`src/rtl/shift_pkg.sv`:
```
// Shared definitions for the universal shift register.
// Operation-select encodings used by the mode port.
package shift_pkg;

    typedef enum logic [1:0] {
        MODE_HOLD = 2'b00,
        MODE_SHR  = 2'b01,
        MODE_SHL  = 2'b10,
        MODE_LOAD = 2'b11
    } mode_e;

endpackage

```
`src/rtl/dff_bank.sv`:
```
// WIDTH-wide D register with synchronous reset value and enable.
// Holds the shift register contents for univ_shift_reg.
module dff_bank #(
    parameter int unsigned          WIDTH   = 8,
    parameter logic [WIDTH-1:0]     RST_VAL = '0
) (
    input  logic             clk,
    input  logic             rst,
    input  logic             en,
    input  logic [WIDTH-1:0] d,
    output logic [WIDTH-1:0] q
);

    logic [WIDTH-1:0] q_q;

    always_ff @(posedge clk) begin
        if (rst) begin
            q_q <= RST_VAL;
        end else if (en) begin
            q_q <= d;
        end
    end

    assign q = q_q;

endmodule

```
`src/rtl/univ_shift_reg.sv`:
```
// Universal shift register: hold, shift right/left, parallel load,
// with a saturating shift counter and a one-cycle done pulse.
module univ_shift_reg
    import shift_pkg::*;
#(
    parameter int unsigned      WIDTH   = 8,
    parameter logic [WIDTH-1:0] RST_VAL = '0
) (
    input  logic             clk,
    input  logic             rst,
    input  logic             en,
    input  logic [1:0]       mode,
    input  logic [WIDTH-1:0] d,
    input  logic             sin_r,
    input  logic             sin_l,
    output logic [WIDTH-1:0] q,
    output logic [WIDTH-1:0] qb,
    output logic             so_r,
    output logic             so_l,
    output logic             done
);

    localparam int unsigned CW = $clog2(WIDTH + 1);
    localparam logic [CW-1:0] CNT_MAX = CW'(WIDTH);
    localparam logic [CW-1:0] CNT_LAST = CW'(WIDTH - 1);

    logic [WIDTH-1:0] q_d;
    logic [WIDTH-1:0] shr_val;
    logic [WIDTH-1:0] shl_val;
    logic [CW-1:0]    cnt_q;
    logic [CW-1:0]    cnt_d;
    logic             done_q;
    logic             done_d;
    logic             shifting;

    generate
        if (WIDTH == 1) begin : g_w1
            assign shr_val = sin_r;
            assign shl_val = sin_l;
        end else begin : g_wn
            assign shr_val = {sin_r, q[WIDTH-1:1]};
            assign shl_val = {q[WIDTH-2:0], sin_l};
        end
    endgenerate

    always_comb begin
        q_d      = q;
        shifting = 1'b0;
        unique case (mode_e'(mode))
            MODE_SHR: begin
                q_d      = shr_val;
                shifting = 1'b1;
            end
            MODE_SHL: begin
                q_d      = shl_val;
                shifting = 1'b1;
            end
            MODE_LOAD: q_d = d;
            default:   q_d = q;
        endcase
    end

    // Counting is direction-agnostic; saturation stops further done pulses.
    always_comb begin
        cnt_d  = cnt_q;
        done_d = 1'b0;
        if (en) begin
            if (mode_e'(mode) == MODE_LOAD) begin
                cnt_d = '0;
            end else if (shifting && cnt_q != CNT_MAX) begin
                cnt_d  = cnt_q + 1'b1;
                done_d = (cnt_q == CNT_LAST);
            end
        end
    end

    always_ff @(posedge clk) begin
        if (rst) begin
            cnt_q  <= '0;
            done_q <= 1'b0;
        end else begin
            cnt_q  <= cnt_d;
            done_q <= done_d;
        end
    end

    dff_bank #(
        .WIDTH   (WIDTH),
        .RST_VAL (RST_VAL)
    ) u_bank (
        .clk (clk),
        .rst (rst),
        .en  (en),
        .d   (q_d),
        .q   (q)
    );

    assign qb   = ~q;
    assign so_r = q[0];
    assign so_l = q[WIDTH-1];
    assign done = done_q;

endmodule

```
`config.mk`:
```
export PLATFORM = ihp-sg13g2
export DESIGN_NAME = univ_shift_reg
export DESIGN_NICKNAME = d
export VERILOG_FILES = /design/src/rtl/shift_pkg.sv /design/src/rtl/dff_bank.sv /design/src/rtl/univ_shift_reg.sv
export SDC_FILE = /design/constraint.sdc
export NUM_CORES = 1
export LEC_CHECK = 0
export BUFFER_PORTS_ARGS = -buffer_cell sg13g2_buf_2
export CAP_MARGIN = 20
export CORE_AREA = 18 18 81 84
export DETAILED_ROUTE_END_ITERATION = 8
export DIE_AREA = 0 0 99 102
export GPL_TIMING_DRIVEN = 0
export SYNTH_ARGS = -nofsm -noshare
export SYNTH_HDL_FRONTEND = slang
export SYNTH_SLANG_ARGS = --single-unit
```
`constraint.sdc`:
```
create_clock -name clk -period 1 [get_ports clk]
set_clock_uncertainty 0.05 [all_clocks]
set_input_delay 0.05 -clock clk [delete_from_list [all_inputs] [get_ports clk]]
set_output_delay 0.05 -clock clk [all_outputs]
set_load 0.05 [all_outputs]
```
==> results.yml, run 1 <==
outcome:
  run_status: "finished, final reports clean"
setup_path:
  worstPathRequired_ns: 0.99
  worstRegToRegCells: 4
  cp-end-kind: "flop"
  rrSetupSlack_ns: 0.15
  crit_chain: "dlygate4sd3_1, buf_2, buf_1, buf_1, a221oi_1"
  crit_type: "in2reg"
  cp_top_family: "buffers and inverters"
  worstPathArrival_ns: 0.90
  slowest_delay_ns: 0.36
  cp_common_cell: "buf_1"
  crit_buf_inv: 4
  crit_path_start_kind: "primary input"
  slowest_stage: "dlygate4sd3_1"
  worstPathMaxFanout: 8
  r2r-end: "cnt_q[0]$_SDFFE_PP0P_"
  reg2reg_from: "cnt_q[3]$_SDFFE_PP0P_"
yosys:
  synth_area_leader_cell: "dfrbpq_1"
  synthFlopType: "dfrbpq_1"
  yosys-top-cells-area: "dfrbpq_1 43%, a221oi_1 9.9%, o21ai_1 7.4%, nand2b_1 6.2%, nand3_1 6.2%"
  ys.warnings.count: 1
  ys_types: 20
  synthCells: 100
  ys_seq_area_frac: 0.432
  yosysTopAreaCellShare: 0.432
  synth-seq-cells: 13
  netlist_area_sq_mm: 0.00147
  syn_avg_cell_area_sq_um: 14.7
clock_network:
  cts.clk_slew.worst_paths_ns: 0.08
  h-tree-depth: 1
  postCtsSetupBuffers: 0
  cts_tree: "done"
  cts_buffer_depth: 2
  cts_num_sinks: 13
  clockRootBuffer: "buf_2"
  cts_buffers: 3
  clkLatencyLatePin_ns: 0.18
timing:
  rsz0062_at_grt: "false"
  hold_ws_ns: 0.0486
  fin_crit_sh: 0.913
  post-route-min-period_ns: 0.913
  tightest_slew_ns: 0.238
  setup_viol: 0
  drv_fanout: 0
  slew_viol_final: 0
  relSlewSlack: 0.905
  fin_tns_setup_ns: 0
  hold_viol: 0
  fmax_ghz: 1.10
final_layout:
  drive_above_1_share: 0.269
  layout_commonest_cell: "buf_2"
  nNetsFinal: 172
  fin_cells: 156
  n_antenna_cell: 0
  areaGrowthSynthToFinish_pct: 32.5
  final_util: 0.487
  final_cell_mix: "36 x buf_2, 13 x inv_1, 13 x dfrbpq_1, 13 x tiehi"
route:
  drc: 0
  post_drt_wl_per_cell_um: 23.2
  routed_via_density: 5.47
  first_pass_iters: 6
  drt-total-wl_um: 3610
  wl_metal4_um: 73
  wl_metal2_um: 1870
  dr_total_vias: 854
  dr.first_iter.drc_count: 71
  antenna_left: 0
  wl_metal3_um: 1670
grt:
  grtUsageTotal: 0.0524
  grt_pass1_vias: 881
  grt_pass1_wl_um: 5790
  grt_max_degree: 9
  antenna_found_initial: 0
  grt-ovfl-total: 0
die:
  ioPinCount: 34
  die_height_um: 102
  start_util: 0.367
  fp-row-count: 17
  dieWidth_um: 99
  design.core.area_sq_mm: 0.00401
  die_area_sq_mm: 0.0101
  taps: 0
power_and_ir_drop:
  power_mw: 1.20
  power_density_mw_per_mm2: 615
  ir_drop_mv: 9.68
  leakagePower_nw: 135
hold_path:
  hold_path_depth: 3
  hp-class: "in2reg"
  holdPathEnd: "cnt_q[1]$_SDFFE_PP0P_"
  min_from: "en"
placed_design:
  gp_congestion: 0.515
  place_hpwl_um: 2880
  dp_cells: 151
  portBuffers: 33
run:
  timing.max_cap.violations: 0
[metrics by stage]
step	cell area, sq um	setup slack, ns
CTS	1950	0.107
detailed placement	1900	-0.0110
global route	1950	0.0574
global placement	1860	0.164
floorplan	1560	0.0691
finish	1950	0.0870
[how the worst max path moves through the flow]
stage,endpoint,from,slack [ns],cells after the start
2_1_floorplan,u_bank.q[1]$_SDFFE_PP0P_,u_bank.q[1]$_SDFFE_PP0P_,0.07,2
3_3_place_gp,cnt_q[0]$_SDFFE_PP0P_,cnt_q[3]$_SDFFE_PP0P_,0.16,4
3_5_place_dp,cnt_q[3]$_SDFFE_PP0P_,mode[0],-0.01,6
4_1_cts,u_bank.q[5]$_SDFFE_PP0P_,rst,0.11,5
5_1_grt,cnt_q[0]$_SDFFE_PP0P_,cnt_q[3]$_SDFFE_PP0P_,0.06,4
6_report,u_bank.q[5]$_SDFFE_PP0P_,rst,0.09,5
[what timing repair did]
action | in CTS | in global routing
endpoints found under the hold margin | 1 | 0
gates resized for setup | 0 | 0
hold buffers | 1 | 0
[worst reg2reg max path, delay by kind of cell (launching register included)]
kind	cells	stage delay, ns
AO/OA/AOI/OAI	1	0.06
buffers and inverters	1	0.04
flip-flops	1	0.23
AND/OR/NAND/NOR	2	0.37
[cell usage after synthesis, types with 2 or more instances]
| cell | n |
|---|---|
| a21oi_1 | 2 |
| a221oi_1 | 10 |
| buf_1 | 4 |
| buf_4 | 2 |
| buf_8 | 2 |
| dfrbpq_1 | 13 |
| inv_1 | 12 |
| nand2_1 | 12 |
| nand2b_1 | 10 |
| nand3_1 | 10 |
| nand3b_1 | 2 |
| nor4_1 | 2 |
| o21ai_1 | 12 |
[flip-flops by register name, summed over array words and instances, names as in the netlist]
name	flops
u_bank.q	8
cnt_q	4
done	1
[final cells by class]
| class | count | area, sq um |
|---|---|---|
| plain buffers | 8 | 105 |
| clock buffers | 3 | 27.2 |
| clock inverters | 1 | 5.44 |
| fillers | 248 | 2060 |
| inverters | 12 | 65.3 |
| multi-input cells | 66 | 659 |
| flip-flops and latches | 13 | 637 |
| tie cells | 13 | 94.3 |
| repair buffers | 40 | 359 |
[where the power goes]
part           switching [mW]  total (mW)  internal (mW)
clock network           0.114       0.178         0.0636
registers              0.0192       0.748          0.729
logic                   0.179       0.275         0.0962
[layer usage]
metal	up-vias	part of all wire	GRT usage
Metal3	18	0.46	0.0858
Metal4	0	0.020	0
Metal2	380	0.52	0.127
Metal5	-	0	0
Metal1	456	-	-
[kinds of logic (layout without fill, tap and decap cells)]
logic type	after synthesis	in the layout	synth area share
xor+xnor	1	1	0.00985
buf+inv	20	64	0.116
simple gates	41	41	0.252
other cells	1	13	0.00493
compound gates	24	24	0.185
flops	13	13	0.432
Note: power is estimated with default switching activity, not from simulation.
==> run 2, diff against run 1 <==
--- a/config.mk
+++ b/config.mk
@@ -11,6 +11,7 @@
 export DETAILED_ROUTE_END_ITERATION = 8
 export DIE_AREA = 0 0 99 102
 export GPL_TIMING_DRIVEN = 0
+export RECOVER_POWER = 25
 export SYNTH_ARGS = -nofsm -noshare
 export SYNTH_HDL_FRONTEND = slang
 export SYNTH_SLANG_ARGS = --single-unit
==> results.yml, run 2 (same netlist as run 1, synthesis figures left out) <==
die:
  start_util: 0.367
  dieWidth_um: 99
  ioPinCount: 34
  design.core.area_sq_mm: 0.00401
  die_area_sq_mm: 0.0101
  taps: 0
  fp-row-count: 17
  die_height_um: 102
placed_design:
  portBuffers: 33
  place_hpwl_um: 2880
  gp_congestion: 0.515
power_and_ir_drop:
  power_density_mw_per_mm2: 615
  power_mw: 1.19
  ir_drop_mv: 7.75
  leakagePower_nw: 134
clock_network:
  cts.clk_slew.worst_paths_ns: 0.08
  clkLatencyLatePin_ns: 0.18
  cts_buffers: 3
  cts_buffer_depth: 2
  cts_tree: "done"
  clockRootBuffer: "buf_2"
  cts_hold_buf: 1
  h-tree-depth: 1
  cts_num_sinks: 13
  postCtsSetupBuffers: 0
  post_cts_resized: 0
final_layout:
  n_antenna_cell: 0
  nNetsFinal: 172
  areaGrowthSynthToFinish_pct: 31.5
  largest_reg_flops: 8
  final_util: 0.483
  fillers: 255
  drive_above_1_share: 0.218
  final_cell_mix: "28 x buf_2, 18 x buf_1, 13 x inv_1, 13 x dfrbpq_1, 13 x tiehi"
  layout_commonest_cell: "buf_2"
setup_path:
  reg2reg_from: "cnt_q[3]$_SDFFE_PP0P_"
  crit_type: "in2reg"
  cp-end-kind: "flop"
  worstRegToRegCells: 4
  rrSetupSlack_ns: 0.15
  worstPathArrival_ns: 0.90
  r2r-end: "cnt_q[0]$_SDFFE_PP0P_"
  worstPathRequired_ns: 0.98
  worstPathMaxFanout: 8
  crit_path_start_kind: "primary input"
hold_path:
  min_from: "en"
  hold_path_depth: 3
  holdPathEnd: "cnt_q[1]$_SDFFE_PP0P_"
  hp-class: "in2reg"
route:
  first_pass_iters: 4
  dr.first_iter.drc_count: 55
  routed_via_density: 5.46
  drc: 0
  dr_total_vias: 851
  post_drt_wl_per_cell_um: 23.0
  drt-total-wl_um: 3580
  antenna_left: 0
run:
  timing.max_cap.violations: 0
grt:
  antenna_found_initial: 0
  top_usage_layer: "Metal2"
  gr-usage-metal4: 0
  grt_pass1_vias: 881
  grt-ovfl-total: 0
  grt_pass1_wl_um: 5790
  grt.metal2_usage: 0.127
  grtUsageTotal: 0.0524
  use_metal3: 0.0858
  grt_max_degree: 9
timing:
  hold_ws_ns: 0.0495
  drv_fanout: 0
  tightest_slew_ns: 0.234
  fin_crit_sh: 0.920
  slew_viol_final: 0
  fmax_ghz: 1.09
  relSlewSlack: 0.907
  post-route-min-period_ns: 0.920
  rsz0062_at_grt: "false"
  setup_viol: 0
  hold_viol: 0
outcome:
  run_status: "finished, final reports clean"
run 2: cell count changes in the layout (fill, tap and decap cells not counted):
cell	before	now
buf_1	10	18
buf_2	36	28
run 2: worst max-delay path, stage by stage:
cell	delay, ns
dlygate4sd3_1	0.36
buf_2	0.09
buf_1	0.09
buf_1	0.17
a221oi_1	0.14
run 2: per-layer routing:
metal / up-vias / routed length [um]
Metal4: 2 / 129
Metal1: 455 / -
Metal3: 29 / 1650
Metal5: - / 19
Metal2: 365 / 1790
run 2: worst max-delay path by stage:
stage	cells past startpoint	from	endpoint
6_report	5	rst	u_bank.q[5]$_SDFFE_PP0P_
5_1_grt	4	cnt_q[3]$_SDFFE_PP0P_	cnt_q[0]$_SDFFE_PP0P_
4_1_cts	5	rst	u_bank.q[5]$_SDFFE_PP0P_
3_5_place_dp	6	mode[0]	cnt_q[3]$_SDFFE_PP0P_
3_3_place_gp	4	cnt_q[3]$_SDFFE_PP0P_	cnt_q[0]$_SDFFE_PP0P_
2_1_floorplan	2	u_bank.q[1]$_SDFFE_PP0P_	u_bank.q[1]$_SDFFE_PP0P_
run 2: power breakdown:
group          internal [mW]  switching, mW
Clock                 0.0635          0.110
Combinational         0.0916          0.178
Sequential             0.730         0.0189
Total                  0.885          0.307
run 2: layout make-up:
class                   instances  area [sq um]  area share
plain buffers                   8           105      0.0543
inverters                      12          65.3      0.0337
tie cells                      13          94.3      0.0487
clock inverters                 1          5.44     0.00281
flip-flops and latches         13           637       0.329
multi-input cells              66           659       0.340
repair buffers                 40           345       0.178
clock buffers                   3          27.2      0.0140
run 2: stage by stage:
step	cell area [sq um]	setup slack (ns)	instances	setup TNS, ns
2_1_floorplan	1560	0.0691	112	0
3_3_place_gp	1860	0.164	145	0
3_5_place_dp	1900	-0.0110	151	-0.0110
4_1_cts	1950	0.107	156	0
5_1_grt	1940	0.0574	156	0
6_report	1940	0.0803	156	0
==> run 3, diff against run 2 <==
--- a/config.mk
+++ b/config.mk
@@ -12,6 +12,7 @@
 export DIE_AREA = 0 0 99 102
 export GPL_TIMING_DRIVEN = 0
 export RECOVER_POWER = 25
+export REMOVE_ABC_BUFFERS = 1
 export SYNTH_ARGS = -nofsm -noshare
 export SYNTH_HDL_FRONTEND = slang
 export SYNTH_SLANG_ARGS = --single-unit
==> results.yml, run 3 (same netlist as run 1, synthesis figures left out) <==
grt:
  grtUsageTotal: 0.0500
  grt_pass1_vias: 842
  grt_pass1_wl_um: 5450
  grt-ovfl-total: 0
  antenna_found_initial: 0
  grt_max_degree: 9
final_layout:
  drive_above_1_share: 0.209
  fin_cells: 153
  nNetsFinal: 169
  fillers: 273
  final_cell_mix: "30 x buf_2, 18 x buf_1, 13 x inv_1, 13 x dfrbpq_1, 13 x tiehi"
  areaGrowthSynthToFinish_pct: 26.5
  largest_reg_flops: 8
  layout_commonest_cell: "buf_2"
  n_antenna_cell: 0
clock_network:
  post_cts_resized: 0
  cts_hold_buf: 0
  cts_buffer_depth: 2
  h-tree-depth: 1
  postCtsSetupBuffers: 0
  clockRootBuffer: "buf_2"
  cts.clk_slew.worst_paths_ns: 0.08
  cts_buffers: 3
  cts_tree: "done"
  cts_num_sinks: 13
  clkLatencyLatePin_ns: 0.18
timing:
  setup_viol: 0
  drv_fanout: 0
  hold_viol: 0
  slew_viol_final: 0
  fmax_ghz: 1.11
  rsz0062_at_grt: "false"
  fin_crit_sh: 0.904
  relSlewSlack: 0.908
  hold_ws_ns: 0.0620
  tightest_slew_ns: 0.231
  post-route-min-period_ns: 0.904
route:
  first_pass_iters: 4
  dr.first_iter.drc_count: 72
  drc: 0
  post_drt_wl_per_cell_um: 22.2
  antenna_left: 0
  wl_metal4_um: 36
  wl_metal3_um: 1270
  routed_via_density: 5.39
  drt-total-wl_um: 3400
  dr_total_vias: 824
  wl_metal2_um: 2090
die:
  die_area_sq_mm: 0.0101
  dieWidth_um: 99
  start_util: 0.367
  design.core.area_sq_mm: 0.00401
  fp-row-count: 17
  taps: 0
  ioPinCount: 34
  die_height_um: 102
setup_path:
  worstPathMaxFanout: 8
  worstPathRequired_ns: 1.01
  worstPathArrival_ns: 0.91
  cp-end-kind: "flop"
  crit_type: "in2reg"
  crit_path_start_kind: "primary input"
run:
  timing.max_cap.violations: 0
placed_design:
  place_hpwl_um: 2800
  portBuffers: 33
  dp_cells: 149
  gp_congestion: 0.527
hold_path:
  hp-class: "in2reg"
power_and_ir_drop:
  power_density_mw_per_mm2: 632
  ir_drop_mv: 3.64
  leakagePower_nw: 135
outcome:
  run_status: "finished, final reports clean"
-- run 3: path summary, 6_finish.rpt --
path / from / slack, ns / end / cells past startpoint
max reg2reg: cnt_q[3]$_SDFFE_PP0P_ / 0.18 / cnt_q[0]$_SDFFE_PP0P_ / 4
max: mode[0] / 0.1 / cnt_q[3]$_SDFFE_PP0P_ / 8
min: sin_r / 0.06 / u_bank.q[7]$_SDFFE_PP0P_ / 3
min reg2reg: cnt_q[2]$_SDFFE_PP0P_ / 0.28 / cnt_q[2]$_SDFFE_PP0P_ / 2
-- run 3: metal layers --
layer / GRT usage / vias to the layer above / part of all wire
Metal1: - / 446 / -
Metal5: 0 / - / 0
Metal2: 0.147 / 368 / 0.62
Metal4: 0 / 0 / 0.011
Metal3: 0.0617 / 10 / 0.37
-- run 3: area by class of cell --
class / instances / area [sq um] / area share
Tie cell: 13 / 94.3 / 0.0506
Sequential cell: 13 / 637 / 0.342
Timing Repair Buffer: 45 / 376 / 0.202
Clock inverter: 1 / 5.44 / 0.00292
Multi-Input combinational cell: 66 / 659 / 0.353
Clock buffer: 3 / 27.2 / 0.0146
Inverter: 12 / 65.3 / 0.0351
-- run 3: stage by stage --
step	setup TNS [ns]	instance area, sq um	util	setup WS, ns	total power [mW]
after floorplan	-0.290	1460	-	-0.146	0.915
after detailed placement	-0.677	1840	0.459	-0.139	1.02
after global routing	0	1860	0.465	0.00418	1.24
after CTS	0	1870	0.467	0.0540	1.19
final	0	1860	0.465	0.0961	1.18
after global placement	-1.78	1750	0.438	-0.188	1.01
-- run 3: worst max-delay path, stage by stage --
cell,delay [ns]
buf_2,0.05
buf_1,0.11
buf_2,0.14
o21ai_1,0.09
buf_1,0.17
nor4_1,0.14
nand2b_1,0.10
nand3_1,0.06
-- run 3: power by group --
group / internal (mW) / switching [mW]
combinational: 0.0798 / 0.176
clock: 0.0635 / 0.110
sequential: 0.730 / 0.0187
